<file path="src/rtl/mem_port_arbiter.sv">
`default_nettype none
// ============================================================================
// Module   : mem_port_arbiter
// Purpose  : Shares one memoryController port between fetch (I) and
//            load/store (D) requesters using an IDLE/ISSUE/RESP sequencer.
// Option   : ARB_ROUND_ROBIN_EN - round-robin arbitration in IDLE instead of
//            fixed D-over-I priority.
// Revision : 1.0 - initial release
// ============================================================================
module mem_port_arbiter #(
  parameter int DATA_WIDTH = 32
) (
  input  logic                  clk,
  input  logic                  reset,
  input  logic                  reqI,
  input  logic [DATA_WIDTH-1:0] addrI,
  output logic                  doneI,
  output logic [DATA_WIDTH-1:0] rdataI,
  output logic                  errI,
  input  logic                  reqD,
  input  logic [DATA_WIDTH-1:0] addrD,
  input  logic [DATA_WIDTH-1:0] wdataD,
  input  logic [1:0]            lengthD,
  input  logic                  storeD,
  input  logic                  loadUnsignedD,
  output logic                  doneD,
  output logic [DATA_WIDTH-1:0] rdataD,
  output logic                  errD,
  output logic [DATA_WIDTH-1:0] memAddress,
  output logic [DATA_WIDTH-1:0] memDataWrite,
  output logic [1:0]            memLength,
  output logic                  memStore,
  output logic                  memLoad,
  output logic                  memLoadUnsigned,
  input  logic [DATA_WIDTH-1:0] memDataRead,
  input  logic                  memError
);

  typedef enum logic [1:0] {
    IDLE  = 2'd0,
    ISSUE = 2'd1,
    RESP  = 2'd2
  } state_t;

  localparam logic c_PORT_I = 1'b0;
  localparam logic c_PORT_D = 1'b1;

  state_t r_state;
  logic   r_owner;
  logic   r_last_grant;
  logic   r_err;

  logic   w_idle_pick_d;
  logic   w_grant;
  logic   w_grant_d;
  logic   w_resp;

`ifdef ARB_ROUND_ROBIN_EN
  // On contention, favour whichever port was not granted most recently.
  assign w_idle_pick_d = reqD & (~reqI | (r_last_grant == c_PORT_I));
`else
  assign w_idle_pick_d = reqD;
`endif

  always_comb begin
    w_grant   = 1'b0;
    w_grant_d = 1'b0;
    case (r_state)
      IDLE: begin
        w_grant   = reqI | reqD;
        w_grant_d = w_idle_pick_d;
      end
      RESP: begin
        // Hand-off only to the other port; the owner's held request is ignored.
        w_grant   = (r_owner == c_PORT_I) ? reqD : reqI;
        w_grant_d = (r_owner == c_PORT_I);
      end
      default: begin
        w_grant   = 1'b0;
        w_grant_d = 1'b0;
      end
    endcase
  end

  always_ff @(posedge clk or posedge reset) begin
    if (reset) begin
      r_state         <= IDLE;
      r_owner         <= c_PORT_I;
      r_last_grant    <= c_PORT_I;
      r_err           <= 1'b0;
      memAddress      <= '0;
      memDataWrite    <= '0;
      memLength       <= 2'b00;
      memStore        <= 1'b0;
      memLoad         <= 1'b0;
      memLoadUnsigned <= 1'b0;
    end else begin
      case (r_state)
        IDLE, RESP: begin
          if (w_grant) begin
            r_state      <= ISSUE;
            r_owner      <= w_grant_d;
            r_last_grant <= w_grant_d;
            if (w_grant_d) begin
              memAddress      <= addrD;
              memDataWrite    <= wdataD;
              memLength       <= lengthD;
              memStore        <= storeD;
              memLoad         <= ~storeD;
              memLoadUnsigned <= loadUnsignedD;
            end else begin
              memAddress      <= addrI;
              memLength       <= 2'b10;
              memStore        <= 1'b0;
              memLoad         <= 1'b1;
              memLoadUnsigned <= 1'b0;
            end
          end else begin
            r_state <= IDLE;
          end
        end
        ISSUE: begin
          memStore <= 1'b0;
          memLoad  <= 1'b0;
          r_err    <= memError;
          r_state  <= RESP;
        end
        default: r_state <= IDLE;
      endcase
    end
  end

  assign w_resp = (r_state == RESP);
  assign doneI  = w_resp & (r_owner == c_PORT_I);
  assign doneD  = w_resp & (r_owner == c_PORT_D);
  assign rdataI = doneI ? memDataRead : '0;
  assign rdataD = doneD ? memDataRead : '0;
  assign errI   = doneI & r_err;
  assign errD   = doneD & r_err;

endmodule
`default_nettype wire

</file>
<file path="config.mk">
export PLATFORM = asap7
export DESIGN_NAME = mem_port_arbiter
export DESIGN_NICKNAME = d
export VERILOG_FILES = /design/src/rtl/mem_port_arbiter.sv
export SDC_FILE = /design/constraint.sdc
export NUM_CORES = 1
export LEC_CHECK = 0
export BUFFER_PORTS_ARGS = -buffer_cell BUFx4_ASAP7_75t_R
export CAP_MARGIN = 30
export CORE_MARGIN = 3
export CORE_UTILIZATION = 45
export CORNER = BC
export CTS_CLUSTER_SIZE = 12
export DETAILED_ROUTE_END_ITERATION = 10
export PLACE_DENSITY = 0.83
export REMOVE_ABC_BUFFERS = 1
export SYNTH_ARGS = -nofsm -noshare
export SYNTH_HDL_FRONTEND = slang
export SYNTH_SLANG_ARGS = --single-unit
</file>
<file path="constraint.sdc">
# times in ps, capacitances in fF
create_clock -name clk -period 490 [get_ports clk]
set_input_delay 98 -clock clk [delete_from_list [all_inputs] [get_ports clk]]
set_output_delay 98 -clock clk [all_outputs]
set_load 10 [all_outputs]
</file>
==> results of run 1 <==
## report_power, final
group	internal, W	switching, W	total [W]
Sequential	0.000401	0.0000682	0.000469
Combinational	0.000466	0.000767	0.00123
Clock	0.000110	0.0000741	0.000184
Total	0.000978	0.000909	0.00189
## layer usage
metal | GRT usage, % | vias up | share of wire [%]
M4 | 11.0 | 108 | 28
M1 | - | 1778 | -
M5 | 5.67 | 0 | 11
M3 | 11.6 | 432 | 32
M2 | 15.0 | 2467 | 29
M7 | 0 | - | 0
M6 | 0 | 0 | 0
## cell usage in the layout, fill, tap and decap left out, types with 2 or more instances in the layout
master,count
OA21x2_ASAP7_75t_R,33
BUFx8_ASAP7_75t_R,4
BUFx12_ASAP7_75t_R,2
DFFASRHQNx1_ASAP7_75t_R,73
OA222x2_ASAP7_75t_R,32
NAND2x1_ASAP7_75t_R,33
AND5x1_ASAP7_75t_R,4
INVx1_ASAP7_75t_R,74
AO21x2_ASAP7_75t_R,2
INVx2_ASAP7_75t_R,2
AO21x1_ASAP7_75t_R,5
AND3x1_ASAP7_75t_R,2
BUFx4_ASAP7_75t_R,282
AND2x2_ASAP7_75t_R,69
TIEHIx1_ASAP7_75t_R,73
## area by class of cell
class | instances | area (um2) | share of cell area, %
Tap cell | 78 | 2.27 | 2.60
Tie cell | 73 | 3.19 | 3.65
Clock buffer | 16 | 2.16 | 2.46
Inverter | 77 | 3.47 | 3.96
Multi-Input combinational cell | 189 | 20.5 | 23.4
Timing Repair Buffer | 275 | 28.3 | 32.4
Sequential cell | 73 | 27.7 | 31.6
## stage by stage
step                worst slack, ps  cell area [um2]  total power [W]  utilization [%]  cells
global route                    114             87.6          0.00194             76.2    781
floorplan                      99.5             54.8          0.00137                -    412
global placement                185             85.1          0.00171             74.1    764
finish                          127             87.6          0.00189             76.2    781
CTS                             127             87.6          0.00190             76.2    781
detailed placement              179             85.4          0.00172             74.4    765
## kinds of logic (layout without fill, tap and decap cells)
group / Yosys count / in the layout / share of synthesized area [%]
AND/OR/NAND/NOR: 113 / 113 / 19.0
AO/OA/AOI/OAI: 76 / 76 / 18.9
buffers and inverters: 101 / 368 / 10.7
other: 1 / 73 / 0.0811
flip-flops: 73 / 73 / 51.3
## sequential cells by signal, indices dropped and copies added (netlist names)
| name | cells |
|---|---|
| memLoadUnsigned | 1 |
| memStore | 1 |
| r_state | 2 |
| memAddress | 32 |
| r_owner | 1 |
| memLoad | 1 |
| memDataWrite | 32 |
| r_err | 1 |
| memLength | 2 |
## worst min path at each step
stage / slack (ps) / from / end / depth (start not counted)
after floorplan: 37 / memLoad$_DFFE_PP0P_ / memLoad$_DFFE_PP0P_ / 1
after CTS: 40 / memLength[1]$_DFFE_PP0P_ / memLength[1]$_DFFE_PP0P_ / 1
after detailed placement: 40 / memLength[1]$_DFFE_PP0P_ / memLength[1]$_DFFE_PP0P_ / 1
final: 40 / memLength[1]$_DFFE_PP0P_ / memLength[1]$_DFFE_PP0P_ / 1
after global routing: 43 / memLength[1]$_DFFE_PP0P_ / memLength[1]$_DFFE_PP0P_ / 1
after global placement: 39 / memLoad$_DFFE_PP0P_ / memLoad$_DFFE_PP0P_ / 1
==> results, run 1 <==
- The flow ran to the end, and the final reports show no timing, DRC or antenna violations.
- The max-slew violation total from the final report is 0.
- The number of clock buffers inserted by TritonCTS is 9.
- The synthesized design contains 73 register bits.
- The proportion of netlist area held by the largest area contributor is 51.3%.
- STA classifies the critical path startpoint as a register.
- The first global-routing pass estimated 2.92 mm of wire.
- The total iterations of the first detailed-routing run is 4.
- Of the cells placed in the final design, the portion with a size suffix greater than 1 is 61.7%.
- The final hold violation count came to 0.
- Dividing the detail-routed wire length by the instance count gives 2.69 um.
- The largest delay contributor family on the critical path is simple AND/OR/NAND/NOR gates.
- The most instantiated library cell after synthesis is INVx1_ASAP7_75t_R.
- The cell count along the critical path is 4.
- For this design the static power due to leakage is 50.5 nW.
- At the later pin of the worst-skew pair, clock insertion delay measures 45 ps.
- The overall routed net length is 2.10 mm.
- The path class of the tightest hold or removal check is register to register.
- The final weighted congestion in routability-driven placement is 0.553.
- The highest fanout seen on the critical path is 34.
- The total number of vias is 4785.
- The number of cells produced by synthesis is 364.
- The yosys synthesis warning count is 1.
- The slowest stage cell on the critical path is AND3x1_ASAP7_75t_R.
- For this run, the leading register cell type out of synthesis is DFFASRHQNx1_ASAP7_75t_R.
- The H-tree was split into 3 levels.
- The length of routed M4 wiring is 577 um.
- The clock skew after layout is 2.28 ps.
- The placeable core region is 115 um2.
- The clock-pin slew on the worst setup and hold paths is 16 ps.
- Setup repair after global routing left no endpoint under its margin.
- The effective utilization at floorplan is 47.0%.
- The CTS sink count is 73.
- Dividing total power by cell area gives a power density of 21500 nW/um2.
- The final-layout setup total negative slack is 0 ps.
- The initialized floorplan defines 39 standard-cell rows.
- The largest net degree at the start of global routing is 51.
- The number of hold buffers added after CTS was 0.
- By count the netlist is led by 75 x INVx1_ASAP7_75t_R, 73 x DFFASRHQNx1_ASAP7_75t_R, 69 x AND2x2_ASAP7_75t_R.
- The total M3 wirelength after detailed routing is 676 um.
- The number of library cell types mapped by synthesis is 27.
- The number of global-route vias before repair is 4611.
- Max-cap violations in this run came to 0.
- In this run the critical register-to-register path is captured at memAddress[12]$_DFFE_PP0P_.
- After detailed routing, the number of vias per cell comes to 6.13.
- The global-route usage over all layers is 8.45%.
- Hold is met by 39.9 ps.
- Summing every instance area after synthesis gives 53.9 um2.
- Headroom to the max-slew limit came out at 50.9%.
- In this run the mean area of a mapped cell was 0.148 um2.
- The count of final setup violators is 0.
- The final layout contains 835 nets.
- The buffer count from post-CTS setup fixing is 0.
- Port buffering added 273 buffers.
- The number of antenna cells inserted is 0.
- The DRC violation count after routing is 0.
- The final clock period utilization by the worst path is 74.0%.
- The data arrival time of the critical path is 265 ps.
- The die area is 287 um2.
- The synthesized design spends more area on one cell type than any other, namely DFFASRHQNx1_ASAP7_75t_R.
- The cell at the root of the clock tree is BUFx4_ASAP7_75t_R.
- The CTS tree is done.
- Relative to the synthesized area, the layout overhead comes to 62.4%.
- The worst flop-to-flop path startpoint is r_state[0]$_DFF_PP0_.
- For this run, the register share of the synthesized area comes to 51.3%.
- The setup path with the least slack is of type register to primary output.
- The reg2reg setup slack is 215 ps.
- The maximum vdd drop is 11000 uV.
- For this run, the top clock speed supported by timing is 2760 MHz.
- The worst endpoint required time is 392 ps.
- The number of cells traversed by the worst register-to-register path is 4.
- The pin slew with the least headroom to its limit is 157 ps.
- The number of antenna-violating nets in the routed design is 0.
- Subtracting the final worst setup slack from the clock period gives 363 ps.
- The total overflow left after global routing is 0.
- Once the clock tree was built, the resizer swapped 0 gates to a different size.
- After filler insertion, the fill cell instance count of the layout stands at 592.
- In this run the count of I/O pins placed on the die edge is 274.
- The stage delay of the slowest cell on the critical path is 79 ps.
- By area the synthesized netlist is led by DFFASRHQNx1_ASAP7_75t_R 51%, AND2x2_ASAP7_75t_R 11%, OA222x2_ASAP7_75t_R 10%, OA21x2_ASAP7_75t_R 6.2%, INVx1_ASAP7_75t_R 6.1%.
- Traced cell by cell, the critical path runs through INVx1 -> AND3x1 -> AND2x2 -> BUFx4.
- The clock passes through at most 2 buffers.
- In this run, the number of DRC markers left after iteration 0 of detailed routing was 123.
- The post-DP HPWL is 1.81 mm.
- In the final routing, the length of wire on M2 measures 616 um.
- In this run the vertical extent of the chip is 16.9 um.
- Together, buffers and inverters on the worst path number 2.
- The launching element of the worst setup path is r_state[1]$_DFF_PP0_.
- The worst setup path is captured at a primary output.
- For this run, asynchronously set or reset flops after synthesis account for 100%.
- The most critical setup path has its endpoint at rdataD[22].
- The width of the die is 16.9 um.
Note: power is estimated with default switching activity, not from simulation.
==> inputs of run 2 (changes only) <==
==> constraint.sdc (replaced) <==
# times in ps, capacitances in fF
create_clock -name clk -period 370 [get_ports clk]
set_input_delay 74 -clock clk [delete_from_list [all_inputs] [get_ports clk]]
set_output_delay 74 -clock clk [all_outputs]
set_load 10 [all_outputs]
==> run 2 against run 1 <==
Effect of this change:
- worst hold slack worse by 0.87 ps
- cell area decreased by 0.27%
- non-clock buffer count up 3
- critical endpoint is now rdataI[22]
- highest routed layer is now M7
==> results, run 2 (synthesized netlist as in run 1, its figures left out) <==
- After detailed routing, the total wire length is 2.12 mm.
- The residual overflow from global routing is 0.
- The max-slew violation total from the final report came to 0.
- Excluding fillers, the count of instances in the completed layout stands at 783.
- TritonCTS built the clock tree.
- Across the whole layout, storage elements account for 27.7 um2.
- The sequential power share is 25.2%.
- For this design the static power due to leakage is 50.3 nW.
- Clock skew on the completed layout was measured at 3.04 ps.
- The worst path needs 303 ps of the cycle, external delays included.
- The final layout contains 838 nets.
- Prior to clock tree synthesis, the placed netlist has a worst setup slack of 121 ps.
- The number of placed instances with taps included is 768.
- In the routed layout, each cell is associated on average with a via count of 6.15.
- The highest fanout seen on the critical path is 34.
- At the pin with the least slew margin, the transition time is 181 ps.
- The switching part of the total power is 48.9%.
- In this run, the number of DRC markers left after iteration 0 of detailed routing was 119.
- The congestion estimate from routability-driven global placement came to 0.550.
- Headroom to the max-slew limit came out at 43.3%.
- The repair_antennas step left the layout with diodes totalling 0.
- The start-to-end type of the worst setup path is register to primary output.
- The placeable core region is 115 um2.
- Max-cap violations in this run came to 0.
- The number of cells on the worst reg-to-reg path is 4.
- In this run the register-to-register setup slack is 133 ps.
- The first global-routing pass estimated 2.96 mm of wire.
- For this configuration, the core starts out at a cell density of 47.0%.
- The switching power of the nets is 0.00121 W.
- The post-DP HPWL is 1.84 mm.
- The number of clock buffers added by TritonCTS is 9.
- The cell depth of the worst hold path is 1.
- Entering global routing, the biggest net connects 50 pins.
- The port buffer count is 273.
- The largest registers in the layout are memAddress: 32 flops, memDataWrite: 32 flops.
- The die area is 287 um2.
- Clock-pin slew was measured on the worst setup and hold paths at 17 ps.
- The worst hold path begins at memLoad$_DFFE_PP0P_.
- The largest single stage delay on the critical path is 73 ps.
- The depth of the CTS H-tree is 3.
- The final hold violation count is 0.
- The later pin in the worst-skew pair is clocked with a latency of 47 ps.
- Clock tree synthesis selected as its root buffer the cell BUFx4_ASAP7_75t_R.
- The quantity of gates resized following cts is 0.
- The worst flop-to-flop path startpoint is r_state[0]$_DFF_PP0_.
- The clock network burns 8.8% of the power.
- The count of fill cells added during filler insertion is 578.
- The total number of placement rows is 39.
- The kind of end point of the critical path is a primary output.
- In this run the vertical extent of the chip is 16.9 um.
- The global-route usage over all layers is 8.54%.
- Setup violations remaining at the end of the flow were counted as 0.
- Of the total power, combinational logic draws 66.0%.
- In this run the power density over the cells is 28300 nW/um2.
- The maximum vdd drop is 14700 uV.
- The endpoint of the worst-slack reg-to-reg timing path is memAddress[22]$_DFFE_PP0P_.
- The number of buffers added to fix hold violations after cts is 0.
- The first detailed-routing pass ran for 5 iterations.
- The number of antenna-violating nets in the routed design is 0.
- Setup repair after global routing left no endpoint under its margin.
- The final clock period utilization by the worst path is 82.0%.
- Walking the worst path, the cells encountered are AND3x1 -> BUFx3 -> AND2x2 -> BUFx4.
- The maximum buffer depth of the clock tree is 2.
- Static timing analysis puts the maximum clock frequency at 3300 MHz.
- Clock tree synthesis found a total of 73 sinks.
- The path class of the tightest hold or removal check is register to register.
- Of the cells placed in the final design, the portion with a size suffix greater than 1 is 61.8%.
- The die is 16.9 um wide.
- The final worst setup slack is 66.6 ps.
- In the layout the commonest cells are 282 x BUFx4_ASAP7_75t_R, 74 x INVx1_ASAP7_75t_R, 73 x DFFASRHQNx1_ASAP7_75t_R, 73 x TIEHIx1_ASAP7_75t_R, 69 x AND2x2_ASAP7_75t_R.
- The DRC violation count after routing is 0.
- The flow ran to the end, and the final reports show no timing, DRC or antenna violations.
- The slowest stage cell on the critical path is DFFASRHQNx1_ASAP7_75t_R.
- The signed area change from the synthesized netlist to the final layout is 61.9%.
- The worst setup path is launched from a register.
- The number of primary I/O pins is 274.
- The number of global-route vias before repair is 4624.
- The worst endpoint required time is 296 ps.
- For the worst setup path, the data arrival time is 229 ps.
- The commonest non-fill, non-tap cell in the layout is BUFx4_ASAP7_75t_R.
- Post-CTS timing repair inserted 0 buffers for setup.
- The internal cell power is 0.00126 W.
- Dividing the detail-routed wire length by the instance count gives 2.71 um.
- The worst hold path endpoint is memLoad$_DFFE_PP0P_.
- The multi-input combinational cells in the finished layout cover a total of 20.5 um2.
- Summing over every cut layer, the via total after detailed routing is 4816.
## run 2: changes by cell type in the layout (fill, tap and decap cells not counted), sizes merged
cell / previous run / this run
BUF: 291 / 292
INV: 77 / 78
## run 2: routing by layer
layer	vias to the layer above	global-route usage, %	wire, um
M1	1783	-	-
M2	2470	14.8	604
M3	449	12.3	700
M4	110	11.7	607
M5	2	4.79	202
M6	2	0	0
M7	-	0	4
## run 2: worst max path at each step
stage | startpoint | cells after the start | to | slack [ps]
2_1_floorplan | r_state[0]$_DFF_PP0_ | 3 | memAddress[0]$_DFFE_PP0P_ | -2
3_3_place_gp | r_state[0]$_DFF_PP0_ | 4 | rdataD[22] | 124
3_5_place_dp | r_state[1]$_DFF_PP0_ | 5 | rdataD[6] | 121
4_1_cts | r_state[0]$_DFF_PP0_ | 4 | rdataD[4] | 69
5_1_grt | r_state[0]$_DFF_PP0_ | 4 | rdataI[16] | 59
6_report | r_state[0]$_DFF_PP0_ | 4 | rdataI[22] | 67
## run 2: stage by stage
step / setup TNS, ps / total power, W / area, um2 / util [%] / hold WS, ps
floorplan: -49.6 / 0.00182 / 54.8 / - / 37.2
global placement: 0 / 0.00226 / 85.5 / 74.4 / 38.6
detailed placement: 0 / 0.00227 / 85.5 / 74.4 / 39.4
CTS: 0 / 0.00249 / 87.3 / 76.0 / 39.5
global route: 0 / 0.00254 / 87.3 / 76.0 / 40.9
finish: 0 / 0.00247 / 87.3 / 76.0 / 39.0
## run 2: power groups by stage
stage	clock network (W)	registers, W	logic, W
6_report	0.000217	0.000623	0.00163
3_5_place_dp	0	0.000631	0.00164
5_1_grt	0.000228	0.000631	0.00168
4_1_cts	0.000218	0.000623	0.00164
3_3_place_gp	0	0.000627	0.00163
2_1_floorplan	0	0.000620	0.00120
## run 2: final cells by class
type | instances | share of cell area, %
inverters | 77 | 3.97
clock buffers | 14 | 2.00
well taps | 78 | 2.60
tie cells | 73 | 3.66
clock inverters | 1 | 0.100
repair buffers | 278 | 32.5
flip-flops and latches | 73 | 31.7
multi-input cells | 189 | 23.4
## run 2: critical path, delay by kind of cell, from the launching register on
family / cells / cell delay, ps
buf+inv: 2 / 54
simple gates: 2 / 46
flops: 1 / 73
==> inputs of run 3 (changes only) <==
--- a/config.mk
+++ b/config.mk
@@ -5,6 +5,7 @@
 export SDC_FILE = /design/constraint.sdc
 export NUM_CORES = 1
 export LEC_CHECK = 0
+export ABC_AREA = 1
 export BUFFER_PORTS_ARGS = -buffer_cell BUFx4_ASAP7_75t_R
 export CAP_MARGIN = 30
 export CORE_MARGIN = 3
@@ -12,7 +13,7 @@
 export CORNER = BC
 export CTS_CLUSTER_SIZE = 12
 export DETAILED_ROUTE_END_ITERATION = 10
-export PLACE_DENSITY = 0.83
+export PLACE_DENSITY = 0.77
 export REMOVE_ABC_BUFFERS = 1
 export SYNTH_ARGS = -nofsm -noshare
 export SYNTH_HDL_FRONTEND = slang
==> constraint.sdc (replaced) <==
# times in ps, capacitances in fF
create_clock -name clk -period 320 [get_ports clk]
set_input_delay 64 -clock clk [delete_from_list [all_inputs] [get_ports clk]]
set_output_delay 64 -clock clk [all_outputs]
set_load 10 [all_outputs]
==> run 3 against run 2 <==
Effect of this change:
- worst hold slack worse by 7.2 ps
- synthesized area rose by 39%
- clock power grew 20%
- die area rose by 24%
- cell area is 24% higher
- via count is 31% higher
- register-to-register slack lost 65 ps
- final cell count is 33% higher
- critical path type unchanged
- largest power group unchanged
==> results, run 3 <==
- Global routing consumed, on the M2 layer, 14.3% of the routing resources.
- The number of primary I/O pins is 274.
- The pin slew with the least headroom to its limit is 147 ps.
- The final hold violation count was 0.
- The clock skew after layout is 2.37 ps.
- The finished layout holds 1045 standard cells, fillers aside.
- The global-route wire length before repair is 3.61 mm.
- The cell count along the critical path is 5.
- Setup repair after global routing left no endpoint under its margin.
- For the worst setup path, the data arrival time is 241 ps.
- After synthesis, the most frequently instantiated cells are 147 x INVx1_ASAP7_75t_R, 77 x NAND2x1_ASAP7_75t_R, 73 x DFFASRHQNx1_ASAP7_75t_R.
- The final-layout setup total negative slack is 0 ps.
- The stage delay of the slowest cell on the critical path is 66 ps.
- The number of library cell types mapped by synthesis is 17.
- The start-to-end type of the worst setup path is register to primary output.
- At the later pin of the worst-skew pair, clock insertion delay measures 46 ps.
- After the last flow step, the layout net total stands at 1086.
- The worst path needs 305 ps of the cycle, external delays included.
- The launching element type of the critical path is a register.
- The relative slew slack is 54.0%.
- The highest clock rate is 3280 MHz.
- The placeable core region is 160 um2.
- Averaged over all synthesized cells, the footprint is 0.120 um2.
- After detailed routing, the total wire length is 2.45 mm.
- The internal cell power is 0.00151 W.
- The final worst setup slack is 14.9 ps.
- The total iterations of the first detailed-routing run is 4.
- The die covers 357 um2.
- The repair_antennas step left the layout with diodes totalling 0.
- The DRC violation count after routing is 0.
- The CTS tree is done.
- At the placement stage, the worst setup path has a slack of 68.5 ps.
- The share of total power dissipated in sequential elements is 20.0%.
- Data on the critical path is required at its endpoint by 256 ps.
- After floorplanning, the core was divided into 46 placement rows.
- The launching element of the worst setup path is r_state[0]$_DFF_PP0_.
- The max-slew violation total from the final report is 0.
- The proportion of layout cells with a drive suffix above 1 is 32.4%.
- Setup violations remaining at the end of the flow were counted as 0.
- The maximum buffer depth of the clock tree is 2.
- Yosys attributes the largest share of cell area to DFFASRHQNx1_ASAP7_75t_R 37%, OAI21x1_ASAP7_75t_R 11%, NAND2x1_ASAP7_75t_R 9.0%, INVx1_ASAP7_75t_R 8.6%, NOR2x1_ASAP7_75t_R 8.4%.
- The worst flop-to-flop path startpoint is r_state[0]$_DFF_PP0_.
- The effective utilization at floorplan is 46.8%.
- The endpoint of the worst-slack reg-to-reg timing path is memLoad$_DFFE_PP0P_.
- The number of setup buffers added after CTS is 0.
- The count of fill cells added during filler insertion is 894.
- The biggest area contributor in the post-synthesis netlist is DFFASRHQNx1_ASAP7_75t_R.
- The largest registers in the layout are memAddress: 32 flops, memDataWrite: 32 flops.
- The switching power of the nets is 0.00188 W.
- The number of clock buffers added by TritonCTS is 9.
- The part of the Yosys area used for sequential elements is 37.0%.
- After detailed routing, the number of vias per cell comes to 6.04.
- The slowest stage of the critical path is the DFFASRHQNx1_ASAP7_75t_R cell.
- The mapped netlist covers 74.8 um2.
- Per report_power, the combinational group accounts for 72.3% of the total.
- In this run the power density over the cells is 31200 nW/um2.
- The total overflow left after global routing is 0.
- Counting every instance in the synthesized netlist gives 624.
- The number of global-route vias before repair is 6109.
- Summing all multi-input logic gate instances after layout gives 37.1 um2.
- In this run the horizontal extent of the chip is 18.9 um.
- The M3 track demand over resource is 14.2%.
- The signed area change from the synthesized netlist to the final layout is 45.1%.
- The total area of sequential cells is 27.7 um2.
- The clock drives 73 sinks.
- The worst setup path is captured at a primary output.
- The number of hold buffers added after CTS was 0.
- The most instantiated library cell after synthesis is INVx1_ASAP7_75t_R.
- The largest net degree at the start of global routing is 74.
- In this run the worst setup path terminates at rdataD[17].
- The run finished with clean final reports.
- Global routing used 5.92% of the available M4 tracks.
- Buffers placed on the I/O ports in this run total 273.
- The quantity of gates resized following cts is 0.
- In this run, the clock network consumes 7.7% of the power.
- The final critical path takes up 95.3% of the cycle.
- The number of cells traversed by the worst register-to-register path is 8.
- The top cell types in the final layout, fill and taps aside, are 282 x BUFx4_ASAP7_75t_R, 146 x INVx1_ASAP7_75t_R, 77 x NAND2x1_ASAP7_75t_R.
- Across the run, the number of max-cap violations was 0.
- From bottom edge to top edge, the die measures 18.9 um.
- Global routing used 8.13% of the available tracks across all layers.
- The critical path goes through INVx1 -> NOR2x1 -> BUFx6f -> AND3x1 -> BUFx4.
- The H-tree was split into 3 levels.
- The commonest non-fill, non-tap cell in the layout is BUFx4_ASAP7_75t_R.
- The async set or reset register ratio after synthesis is 100%.
- IR analysis of the VDD net gives a maximum drop of 7560 uV.
- Synthesis inferred 73 register bits.
- The tightest min-delay check is of the primary input to register type.
- The most utilized layer in the global route result is M2.
- The leakage power is 59.9 nW.
- Summed over its instances, the top area cell type makes up 37.0% of the synthesized netlist area.
- After clock tree synthesis, the clock-pin slew on the worst setup and hold paths is 17 ps.
- The number of placed instances with taps included is 1030.
- The detailed router finished its first iteration with 116 violations.
- Net switching is 55.4% of the power.
- In the synthesized netlist the dominant register cell turns out to be DFFASRHQNx1_ASAP7_75t_R.
- For this run, the number of Yosys warnings is 1.
- At the end of routability-driven placement, the weighted congestion stood at 0.552.
- The final route contains 6307 vias.
- Dividing the detail-routed wire length by the instance count gives 2.34 um.
- In this run the register-to-register setup slack is 68 ps.
- After legalization and detailed placement, the total HPWL measured 2.06 mm.
- The critical path contains buffers and inverters numbering 3 combined.
- Hold timing on the final database bottoms out at a slack of 31.8 ps.
- Broken down by cell family, the worst path's largest delay share belongs to buffers and inverters.
- The number of antenna-violating nets in the routed design is 0.
- Of all nets on the critical path, the largest fanout is 66.
- The cell at the root of the clock tree is BUFx4_ASAP7_75t_R.
## run 3: cell count changes in the layout (fill, tap and decap cells not counted), sizes merged, moves of 32 or more
cell,delta
AND2,-68
AND3,+64
AOI21,+33
INV,+71
NAND2,+45
NAND3,+33
NOR2,+71
OA21,-33
OA222,-32
OAI21,+70
## run 3: routing by layer
metal  vias up  routed length [um]
M6           0                   0
M7           -                   0
M5           0                 307
M2        3240                 745
M3         444                1020
M4         162                 380
M1        2461                   -
## run 3: stage by stage
stage	cell area, um2	total power, W	utilization [%]
after floorplan	74.4	0.00262	-
after global placement	107	0.00313	66.8
after detailed placement	107	0.00316	66.8
after CTS	109	0.00341	68.0
after global routing	109	0.00350	68.0
final	109	0.00339	68.0
## run 3: tightest hold or removal path: stages
cell and delay, ps:
BUFx4_ASAP7_75t_R 16, INVx1_ASAP7_75t_R 6, OAI21x1_ASAP7_75t_R 6
## run 3: power by group through the flow
stage | Clock (W) | Sequential, W | Combinational [W]
after floorplan | 0 | 0.000701 | 0.00192
after detailed placement | 0 | 0.000690 | 0.00247
after global routing | 0.000273 | 0.000687 | 0.00254
final | 0.000260 | 0.000679 | 0.00245
after global placement | 0 | 0.000689 | 0.00244
after CTS | 0.000262 | 0.000680 | 0.00247
## run 3: how the worst min path moves through the flow
| stage | slack (ps) | cells past startpoint | start | end |
|---|---|---|---|---|
| 3_5_place_dp | 39 | 1 | memLoad$_DFFE_PP0P_ | memLoad$_DFFE_PP0P_ |
| 6_report | 32 | 3 | loadUnsignedD | memLoadUnsigned$_DFFE_PP0P_ |
| 2_1_floorplan | 37 | 1 | memLoad$_DFFE_PP0P_ | memLoad$_DFFE_PP0P_ |
| 4_1_cts | 30 | 3 | lengthD[0] | memLength[0]$_DFFE_PP0P_ |
| 5_1_grt | 29 | 3 | lengthD[0] | memLength[0]$_DFFE_PP0P_ |
| 3_3_place_gp | 38 | 1 | memLoad$_DFFE_PP0P_ | memLoad$_DFFE_PP0P_ |
## run 3: cell families (layout without fill, tap and decap cells)
family	after synthesis	count (layout)	share of synthesized area, %
AND/OR/NAND/NOR	251	251	33.1
buffers and inverters	193	450	13.3
AO/OA/AOI/OAI	106	106	16.5
flip-flops	73	73	37.0
other	1	73	0.0585
## run 3: final cells by class
class	count	share of cell area [%]
Multi-Input combinational cell	357	34.2
Tie cell	73	2.94
Tap cell	92	2.47
Inverter	148	5.99
Sequential cell	73	25.5
Clock buffer	14	1.63
Timing Repair Buffer	287	27.2
Clock inverter	1	0.0672
